File: config.mk
export PLATFORM = ihp-sg13g2
export DESIGN_NAME = mar_addr_seq
export DESIGN_NICKNAME = d
export VERILOG_FILES = /design/src/rtl/mar_addr_seq.sv
export SDC_FILE = /design/constraint.sdc
export NUM_CORES = 1
export LEC_CHECK = 0
export BUFFER_PORTS_ARGS = -buffer_cell sg13g2_buf_1
export CAP_MARGIN = 10
export CORE_MARGIN = 24
export CORE_UTILIZATION = 53
export CTS_CLUSTER_SIZE = 8
export DETAILED_ROUTE_END_ITERATION = 7
export PLACE_DENSITY_LB_ADDON = 0.15
export SLEW_MARGIN = 20
export SYNTH_ARGS = -nofsm -noshare
export SYNTH_HDL_FRONTEND = slang
export SYNTH_SLANG_ARGS = --single-unit
File: constraint.sdc
create_clock -name clk -period 1.6 [get_ports clk]
set_input_delay 0 -clock clk [delete_from_list [all_inputs] [get_ports clk]]
set_output_delay 0 -clock clk [all_outputs]
set_load 0.005 [all_outputs]
File: src/rtl/mar_addr_seq.sv
// -----------------------------------------------------------------------------
// mar_addr_seq
//
// Memory-address-register sequencer. Selects the MAR value from one of NIN
// data-input sources or a constant vector table and registers it. It also
// supports single increments and counted bursts, so the memory controller can
// walk sequential addresses without the datapath reloading the MAR each cycle.
//
// Ports:
//   clk          in   1         system clock, rising-edge active
//   reset        in   1         synchronous, active-high reset
//   d_in         in   NIN*AW    flattened sources, source k at [k*AW +: AW]
//   mar_sel      in   SELW      source select (used with mar_ld / burst_start)
//   mar_ld       in   1         load the selected source into mar_q
//   mar_inc      in   1         mar_q += INC (wrapping)
//   burst_start  in   1         load the selected source and start a burst
//   burst_len    in   LENW      burst address count, sampled with burst_start
//   adv          in   1         consumer accepted the current burst address
//   mar_q        out  AW        registered MAR value
//   busy         out  1         high while a burst is in progress
//   done         out  1         one-cycle pulse at burst completion
//   sel_err      out  1         one-cycle pulse on an out-of-range select
// -----------------------------------------------------------------------------
module mar_addr_seq #(
   parameter int          AW    = 32,
   parameter int          NIN   = 3,
   parameter int          SELW  = 4,
   parameter logic [31:0] VEC0  = 32'h3FF,
   parameter logic [31:0] VECB  = 32'h2A1,
   parameter int          VSTEP = 2,
   parameter int          NVEC  = 5,
   parameter int          INC   = 1,
   parameter int          LENW  = 8
) (
   input  logic                clk,
   input  logic                reset,
   input  logic [NIN*AW-1:0]   d_in,
   input  logic [SELW-1:0]     mar_sel,
   input  logic                mar_ld,
   input  logic                mar_inc,
   input  logic                burst_start,
   input  logic [LENW-1:0]     burst_len,
   input  logic                adv,
   output logic [AW-1:0]       mar_q,
   output logic                busy,
   output logic                done,
   output logic                sel_err
);

   typedef enum logic {
      S_IDLE  = 1'b0,
      S_BURST = 1'b1
   } state_t;

   state_t            r_state;
   logic [AW-1:0]     r_mar;
   logic [LENW-1:0]   r_rem;
   logic              r_done;
   logic              r_sel_err;

   state_t            w_state_nxt;
   logic [AW-1:0]     w_mar_nxt;
   logic [LENW-1:0]   w_rem_nxt;
   logic              w_done_nxt;
   logic              w_sel_err_nxt;

   logic [AW-1:0]     w_src;
   logic              w_sel_ok;
   logic [AW-1:0]     w_mar_plus;

   // Source decode: data inputs first, then the fixed vector, then the table.
   // Vector constants are resized to AW bits (truncate or zero-extend).
   // NOTE: every combinational output gets a default first so no path leaves
   // it unassigned, which would otherwise infer a latch.
   always_comb begin
      w_src    = '0;
      w_sel_ok = 1'b0;
      for (int k = 0; k < NIN; k++) begin
         if (mar_sel == SELW'(k)) begin
            w_src    = d_in[k*AW +: AW];
            w_sel_ok = 1'b1;
         end
      end
      if (mar_sel == SELW'(NIN)) begin
         w_src    = AW'(VEC0);
         w_sel_ok = 1'b1;
      end
      for (int k = 0; k < NVEC; k++) begin
         if (mar_sel == SELW'(NIN + 1 + k)) begin
            w_src    = AW'(VECB + 32'(k * VSTEP));
            w_sel_ok = 1'b1;
         end
      end
   end

   // Increment wraps modulo 2^AW by construction of the AW-bit add.
   assign w_mar_plus = r_mar + AW'(INC);

   // Next-state and command handling.
   always_comb begin
      w_state_nxt   = r_state;
      w_mar_nxt     = r_mar;
      w_rem_nxt     = r_rem;
      w_done_nxt    = 1'b0;
      w_sel_err_nxt = 1'b0;

      unique case (r_state)
         S_IDLE: begin
            // Priority: burst_start > mar_ld > mar_inc > hold.
            if (burst_start) begin
               if (w_sel_ok) begin
                  w_mar_nxt = w_src;
                  if (burst_len != '0) begin
                     w_rem_nxt   = burst_len;
                     w_state_nxt = S_BURST;
                  end else begin
                     // Zero-length burst completes immediately.
                     w_done_nxt = 1'b1;
                  end
               end else begin
                  w_sel_err_nxt = 1'b1;
               end
            end else if (mar_ld) begin
               if (w_sel_ok) begin
                  w_mar_nxt = w_src;
               end else begin
                  w_sel_err_nxt = 1'b1;
               end
            end else if (mar_inc) begin
               w_mar_nxt = w_mar_plus;
            end
         end

         S_BURST: begin
            // Load/inc/start/select are ignored here; only adv matters.
            if (adv) begin
               w_mar_nxt = w_mar_plus;
               w_rem_nxt = r_rem - LENW'(1);
               if (r_rem == LENW'(1)) begin
                  w_done_nxt  = 1'b1;
                  w_state_nxt = S_IDLE;
               end
            end
         end

         default: begin
            w_state_nxt = S_IDLE;
         end
      endcase
   end

   // NOTE: sequential state uses non-blocking assignments so every register
   // samples the pre-edge values, independent of statement order.
   always_ff @(posedge clk) begin
      if (reset) begin
         r_state   <= S_IDLE;
         r_mar     <= '0;
         r_rem     <= '0;
         r_done    <= 1'b0;
         r_sel_err <= 1'b0;
      end else begin
         r_state   <= w_state_nxt;
         r_mar     <= w_mar_nxt;
         r_rem     <= w_rem_nxt;
         r_done    <= w_done_nxt;
         r_sel_err <= w_sel_err_nxt;
      end
   end

   assign mar_q   = r_mar;
   assign busy    = (r_state == S_BURST);
   assign done    = r_done;
   assign sel_err = r_sel_err;

endmodule
==> key figures, run 1 <==
Run status
  – Outcome: finished, final reports clean

Power
  – Sw Ratio: 24.4%
  – P_int: a little over 2 mW
  – Switching power: 0.665 mW
  – Leakage power: 283 nW
  – Worst vdd ir: approximately 5 mV
  – Clk pwr share: 17.6%
  – Seq pwr share: 60.4%
  – Pwr/cell area: 330 mW/mm^2
  – Combinational power share: between 20% and 30%

STA
  – TNS Setup: 0 ns
  – Max frequency: 0.676 GHz
  – Hold Slack: 0.0196 ns
  – Final Hold Viols: 0
  – Max Slew Vio Count: 0
  – Worst Setup Slack, final: about 0.12 ns
  – Max_slew headroom: 87.4%
  – Fin crit share: 92.5%
  – RSZ-0062 raised after global routing: no
  – Final setup vio count: 0
  – Crit path time final: 1.48 ns
  – Least-Margin Pin Slew: 0.315 ns
  – Max-fanout violation count: 0
  – Max Clock Skew: 0.00811 ns

Min path
  – Hold path start: d_in[81]
  – Worst Hold Class: input port to flip-flop
  – WHS Path Cells: 3
  – End of the worst hold path: mar_q[17]$_SDFFE_PP0P_

Drt
  – Metal3 routed WL: 8.35 mm
  – Via count: 4,165
  – WL Metal4: 597 um
  – DRT iter0 DRCs: 304
  – Via density: 6.10
  – Drt pass-1 iters: 4
  – Drt wl/cell: 27.8 um
  – Routed wire length: 19.0 mm
  – Routed Antenna Nets: 0
  – Residual DRC: 0
  – Metal2 Wirelength: 10.0 mm

Critical path
  – CP Capture Type: flip-flop
  – Max FO, Critical Path: 8
  – FF-to-FF Start: mar_q[7]$_SDFFE_PP0P_
  – R2R setup slack: 0.12 ns
  – Crit path DAT: 1.57 ns
  – RR Endpoint: mar_q[27]$_SDFFE_PP0P_
  – Worst r2r path cells: 6
  – Critical Path Start Type: flip-flop
  – Crit path required time: 1.69 ns
  – Critical path type: flip-flop to flip-flop

Cells and area
  – Core Util, Final: roughly two thirds
  – Final Non-Filler Cells: just under 700
  – Share of cells above drive strength 1: 2.93%
  – Post-layout nets: 794
  – Area Growth Syn to Fin: 22.3%
  – Antenna Cells: 0

Synthesis
  – Post-synth top area cell: dfrbpq_1
  – Post-synth top flop: dfrbpq_1
  – Top cells by area, synth: dfrbpq_1 31%, a221oi_1 11%, mux2_1 9.1%
  – Post-synthesis sequential element count: 43
  – Synth Cell Area: 0.00677 sq mm
  – Synth cell types: 36
  – Mapped Cells: 465
  – Post-synth top cells: 52 x a221oi_1, 52 x nand2_1, 43 x dfrbpq_1, 34 x mux2_1, 32 x a21oi_1
  – Register area share after synthesis: 31.1%
  – Yosys top cell area share: between 30 and 40%
  – Syn_area_per_cell: 14.6 sq um
  – YS warnings: 1

Die
  – Die Ht: 161 um
  – Cell Rows: 29
  – Core Area: 0.0124 sq mm
  – Die width: about 160 um
  – Total die area: 0.0259 sq mm
  – Number of I/O pins: ~150
  – Tap Cells: 0
  – Initial Utilization: 54.7%

Clocking
  – Root buffer cell: buf_4
  – Clock Pin Slew Worst Setup and Hold Paths: 0.05 ns
  – TritonCTS Sinks: between 40 and 50
  – Post-CTS Setup Inserts: 0
  – Post_cts resized: 0
  – Skew-Pair Late Insertion Delay: roughly 0.23 ns
  – CTS Buf Count: 9
  – H-tree levels: 3
  – CTS tree: done
  – CTS max path bufs: 2

Placement
  – Inst Count DP: 667
  – Placer congestion estimate: 0.570
  – Port-buffer cells: between 100 and 150
  – DPL Wire Length: 16.1 mm
  – Setup Slack @ Placement: 0.137 ns

Run
  – Maxcap violations: 0

GRT
  – Largest net degree at the start of global routing: 9
  – Gr ovfl total: 0
  – Antenna violations before repair: 0
  – First-pass GRT wire length: 28.9 mm
  – Total track usage: 9.75%
  – Via count of the first global-routing pass: between 4,000 and 5,000
## power groups by stage
stage	registers (mW)	clock network [mW]	logic, mW
finish	1.65	0.481	0.599
CTS	1.65	0.490	0.598
global route	1.66	0.527	0.670
global placement	1.66	0	0.579
detailed placement	1.67	0	0.592
floorplan	1.66	0	0.386
## cells in the final DEF (no fill, tap or decap), types with 3 or more instances in the layout
| cell type | Yosys | final |
|---|---|---|
| buf_1 | 18 | 201 |
| nand2_1 | 52 | 52 |
| a221oi_1 | 52 | 52 |
| dfrbpq_1 | 43 | 43 |
| tiehi | 1 | 43 |
| mux2_1 | 34 | 34 |
| a21oi_1 | 32 | 32 |
| o21ai_1 | 27 | 27 |
| inv_1 | 19 | 24 |
| xnor2_1 | 15 | 15 |
| nor3_1 | 14 | 14 |
| nor2_1 | 13 | 13 |
| a21o_1 | 13 | 13 |
| nand3_1 | 12 | 12 |
| a22oi_1 | 11 | 11 |
| nor4_1 | 11 | 11 |
| and2_1 | 10 | 10 |
| or2_1 | 9 | 9 |
| buf_4 | 6 | 9 |
| nand4_1 | 8 | 8 |
| nand2b_1 | 8 | 8 |
| and3_1 | 6 | 6 |
| nor2b_1 | 6 | 6 |
| xor2_1 | 5 | 5 |
| and4_1 | 4 | 4 |
| nand3b_1 | 4 | 4 |
| or3_1 | 3 | 3 |
| buf_2 | 15 | 3 |
## metrics by stage
stage / total power [mW] / area (sq um)
2_1_floorplan: 2.04 / 7070
3_3_place_gp: 2.24 / 8090
3_5_place_dp: 2.26 / 8090
4_1_cts: 2.74 / 8280
5_1_grt: 2.86 / 8280
6_report: 2.73 / 8280
## how the worst max path moves through the flow
stage                          startpoint                     end  slack, ns
CTS                 mar_q[2]$_SDFFE_PP0P_  mar_q[27]$_SDFFE_PP0P_       0.12
detailed placement  mar_q[2]$_SDFFE_PP0P_  mar_q[27]$_SDFFE_PP0P_       0.14
global placement    mar_q[2]$_SDFFE_PP0P_  mar_q[27]$_SDFFE_PP0P_       0.21
floorplan           mar_q[1]$_SDFFE_PP0P_  mar_q[27]$_SDFFE_PP0P_       0.34
global route        mar_q[2]$_SDFFE_PP0P_  mar_q[27]$_SDFFE_PP0P_       0.02
finish              mar_q[7]$_SDFFE_PP0P_  mar_q[27]$_SDFFE_PP0P_       0.12
## layout make-up
class	count	area, sq um
Sequential cell	43	2110
Inverter	19	103
Multi-Input combinational cell	357	4060
Timing Repair Buffer	207	1540
Clock inverter	5	27.2
Tie cell	43	312
Fill cell	686	4090
Clock buffer	9	131
## flip-flops by register name, indices dropped and copies added (netlist names)
name / cells
done: 1
sel_err: 1
busy: 1
r_rem: 8
mar_q: 32
## cells by family after synthesis
| kind of cell | count (synthesis) | synth area share, % |
|---|---|---|
| other | 1 | 0.107 |
| AOI/OAI and AO/OA | 136 | 23.5 |
| muxes | 35 | 9.41 |
| xor gates and xnor gates | 20 | 4.29 |
| DFF | 43 | 31.1 |
| buffers and inverters | 64 | 8.85 |
| and+or+nand+nor | 166 | 22.8 |
## critical path, cell delays in order, from the launching register on
cell	delay, ns
dfrbpq_1	0.26
and4_2	0.22
nand4_1	0.22
buf_2	0.18
or4_1	0.22
xor2_1	0.11
a221oi_1	0.13
## routing by layer
layer,part of all wire [%],track usage (%)
Metal5,0.18,0
Metal3,44,15.3
Metal4,3.1,0.0695
Metal2,53,24.7
## what timing repair did
item | 4_1_cts | 5_1_grt
hold endpoints to repair | 2 | 0
hold buffers | 2 | 0
endpoints found under the setup margin | 0 | 0
Note: power is estimated with default switching activity, not from simulation.
==> run 2, diff against run 1 <==
ABC_AREA = 1   (was unset)
CORE_UTILIZATION = 52   (was 53)
==> run 2 against run 1 <==
Against the previous run: the run now ends with negative setup slack unresolved; die area decreased by 5.2%; critical path type unchanged; sequential cell count stayed put; wire length fell by 1.8%; core utilization increased by 4.3 points; first-iteration DRC count fell by 15%; global-route usage up 0.44 points; clock skew is 0.0021 ns lower; via count up 4.0%; synthesized cell count up 4.9%; final cell count grew 9.1%; clock power increased by 3%; count of clock-buffer cells in the layout increased by 2.
==> key figures, run 2 <==
Run status
  – Outcome: finished with violations (was finished, final reports clean)
  – Failing checks: negative setup slack

GRT
  – Gr busiest metal: Metal2 (unchanged)
  – Largest net degree at the start of global routing: 9 (unchanged)
  – Metal3 Track Usage GR: 15.0% (was 15.3%)
  – GRT Metal2 Usage: 26.9% (was 24.7%)
  – First-pass GRT wire length: 28.4 mm (was 28.9 mm)
  – Via count of the first global-routing pass: 4,193 (was 4,208)
  – Total track usage: 10.2% (was 9.75%)
  – Gr ovfl total: 0 (unchanged)
  – Antenna violations before repair: 0 (unchanged)
  – Global Route Metal4 Usage: 0.318% (was 0.0695%)

Critical path
  – Critical path type: flip-flop to flip-flop (unchanged)
  – CP most frequent cell: nor3_2
  – Worst Setup SP: mar_q[1]$_SDFFE_PP0P_ (was mar_q[7]$_SDFFE_PP0P_)
  – Critical Path Start Type: flip-flop (unchanged)
  – CP Depth: 15 (was 6)
  – Delay-heaviest family, CP: simple AND/OR/NAND/NOR gates (unchanged)
  – FF-to-FF Start: mar_q[1]$_SDFFE_PP0P_ (was mar_q[7]$_SDFFE_PP0P_)
  – Crit path required time: 1.70 ns (was 1.69 ns)
  – Max FO, Critical Path: 5 (was 8)
  – Worst r2r path cells: 15 (was 6)
  – CP Capture Type: flip-flop (unchanged)
  – Crit-path cells: nand2_2 -> nor3_2 -> nand4_1 -> nor3_2 -> nand4_1 -> nor3_2 -> nand4_1 -> nor3_2 -> nand4_1 -> buf_2 -> nor3_2 -> nand3_1 -> nand3_1 -> nand2_1 -> a21oi_1 (was and4_2 -> nand4_1 -> buf_2 -> or4_1 -> xor2_1 -> a221oi_1)
  – R2R setup slack: -0.47 ns (was 0.12 ns)
  – Worst path bufs/invs: 1 (unchanged)
  – CP endpoint: mar_q[29]$_SDFFE_PP0P_ (was mar_q[27]$_SDFFE_PP0P_)
  – RR Endpoint: mar_q[29]$_SDFFE_PP0P_ (was mar_q[27]$_SDFFE_PP0P_)
  – Crit-path slowest cell: nand4_1 (was dfrbpq_1)
  – Crit path DAT: 2.17 ns (was 1.57 ns)
  – CP max stage delay: 0.20 ns (was 0.26 ns)

STA
  – Final setup vio count: 19 (was 0)
  – RSZ-0062 raised after global routing: yes (was no)
  – Crit path time final: 2.07 ns (was 1.48 ns)
  – Max frequency: 0.483 GHz (was 0.676 GHz)
  – Final Hold Viols: 0 (unchanged)
  – Hold Slack: 0.0224 ns (was 0.0196 ns)
  – Max-fanout violation count: 0 (unchanged)
  – Max Clock Skew: 0.00605 ns (was 0.00811 ns)
  – Fin crit share: 129% (was 92.5%)
  – Least-Margin Pin Slew: 0.334 ns (was 0.315 ns)
  – Worst Setup Slack, final: -0.472 ns (was 0.120 ns)
  – Max Slew Vio Count: 0 (unchanged)
  – Max_slew headroom: 86.7% (was 87.4%)

Die
  – Initial Utilization: 53.6% (was 54.7%)
  – Tap Cells: 0 (unchanged)
  – Die width: 157 um (was 161 um)
  – Cell Rows: 28 (was 29)
  – Core Area: 0.0115 sq mm (was 0.0124 sq mm)
  – Die Ht: 157 um (was 161 um)
  – Total die area: 0.0246 sq mm (was 0.0259 sq mm)
  – Number of I/O pins: 149 (unchanged)

Synthesis
  – YS warnings: 1 (unchanged)
  – Post-synth top area cell: dfrbpq_1 (unchanged)
  – Register area share after synthesis: 34.3% (was 31.1%)
  – Yosys top cell area share: 34.3% (was 31.1%)
  – Mapped Cells: 488 (was 465)
  – Syn_area_per_cell: 12.6 sq um (was 14.6 sq um)
  – Most frequent cell after synthesis: a21oi_1
  – Post-synth top cells: 79 x a21oi_1, 73 x nand2_1, 44 x o21ai_1, 43 x dfrbpq_1, 39 x a22oi_1 (was 52 x a221oi_1, 52 x nand2_1, 43 x dfrbpq_1, 34 x mux2_1, 32 x a21oi_1)
  – Synth cell types: 26 (was 36)
  – Synth Cell Area: 0.00615 sq mm (was 0.00677 sq mm)
  – Post-synth top flop: dfrbpq_1 (unchanged)
  – Post-synthesis sequential element count: 43 (unchanged)
  – Top cells by area, synth: dfrbpq_1 34%, a21oi_1 12%, nand2_1 8.6% (was dfrbpq_1 31%, a221oi_1 11%, mux2_1 9.1%)

Cells and area
  – Largest register FFs: 32 (unchanged)
  – Most common cell after layout, fill and taps aside: buf_1 (unchanged)
  – Area of the multi-input gates: 0.00354 sq mm (was 0.00406 sq mm)
  – Fill count: 606 (was 686)
  – Share of cells above drive strength 1: 5.77% (was 2.93%)
  – Area Growth Syn to Fin: 33.0% (was 22.3%)
  – FF/Latch Area: 0.00211 sq mm (about the same)
  – Final Non-Filler Cells: 745 (was 683)
  – Antenna Cells: 0 (unchanged)
  – Highest-count cells in the layout ignoring fill and taps: 222 x buf_1, 77 x a21oi_1, 73 x nand2_1 (was 201 x buf_1, 52 x nand2_1, 52 x a221oi_1)
  – Post-layout instance area: 0.00818 sq mm (was 0.00828 sq mm)
  – Post-layout nets: 854 (was 794)

Drt
  – Via count: 4,331 (was 4,165)
  – Via density: 5.81 (was 6.10)
  – Residual DRC: 0 (unchanged)
  – Drt wl/cell: 25.0 um (was 27.8 um)
  – DRT iter0 DRCs: 257 (was 304)
  – Drt pass-1 iters: 4 (unchanged)
  – Routed wire length: 18.6 mm (was 19.0 mm)
  – Routed Antenna Nets: 0 (unchanged)

Clocking
  – CTS max path bufs: 2 (unchanged)
  – CTS Buf Count: 9 (unchanged)
  – Root buffer cell: buf_4 (unchanged)
  – H-tree levels: 3 (unchanged)
  – TritonCTS Sinks: 43 (unchanged)
  – Clock Pin Slew Worst Setup and Hold Paths: 0.05 ns (about the same)
  – Skew-Pair Late Insertion Delay: 0.23 ns (about the same)
  – CTS tree: done (unchanged)

Power
  – Pwr/cell area: 342 mW/mm^2 (was 330 mW/mm^2)
  – Leakage power: 238 nW (was 283 nW)
  – Worst vdd ir: 3.96 mV (was 5.01 mV)

Min path
  – Worst Hold Class: input port to flip-flop (unchanged)

Placement
  – Placer congestion estimate: 0.561 (was 0.570)
  – Setup Slack @ Placement: -0.396 ns (was 0.137 ns)
  – DPL Wire Length: 15.7 mm (was 16.1 mm)
  – Inst Count DP: 718 (was 667)
  – Port-buffer cells: 148 (unchanged)
  – Placed instance area: 0.00787 sq mm (was 0.00809 sq mm)

Run
  – Maxcap violations: 0 (unchanged)
[run 2: cell type report]
cell class                      instances  area share [%]
Clock buffer                           11            1.78
Clock inverter                          5           0.333
Inverter                               38            2.62
Multi-Input combinational cell        369            43.3
Sequential cell                        43            25.8
Tie cell                               43            3.82
Timing Repair Buffer                  236            22.3
[run 2: repair_timing]
action,in CTS,in global routing
resized for setup,7,3
setup buffers,15,5
endpoints found under the hold margin,1,1
hold buffers,1,1
endpoints found under the setup margin,15,22
pin swaps,0,12
cloned,0,0
[run 2: power by group]
group	internal (mW)	switching, mW	total, mW
combinational	0.257	0.378	0.635
sequential	1.59	0.0748	1.67
clock	0.231	0.263	0.494
[run 2: how the worst min path moves through the flow]
stage	to	startpoint	cells after the start
floorplan	sel_err$_SDFF_PP0_	mar_sel[3]	2
global placement	done	done$_SDFF_PP0_	1
detailed placement	done	done$_SDFF_PP0_	1
CTS	r_rem[0]$_SDFFE_PP0P_	burst_len[0]	3
global route	r_rem[4]$_SDFFE_PP0P_	reset	2
finish	mar_q[22]$_SDFFE_PP0P_	reset	2
[run 2: per-stage QoR]
stage	util (%)	total power, mW	TNS, ns
floorplan	-	2.04	-6.35
finish	71.2	2.80	-4.85
global placement	68.6	2.29	-2.22
CTS	71.4	2.80	-4.41
global route	71.2	2.94	-8.04
detailed placement	68.6	2.31	-3.51
[run 2: cell families after synthesis]
| kind of cell | count (synthesis) | share of synthesized area [%] |
|---|---|---|
| simple gates | 174 | 24.4 |
| flops | 43 | 34.3 |
| other cells | 1 | 0.118 |
| compound gates | 184 | 30.2 |
| xor+xnor | 11 | 2.60 |
| buf+inv | 75 | 8.35 |
[run 2: routing by layer]
layer,part of all wire (%),routed length (um),up-vias
Metal5,0,0,-
Metal3,43,7980,147
Metal2,53,9800,1943
Metal4,4.6,854,0
Metal1,-,-,2241
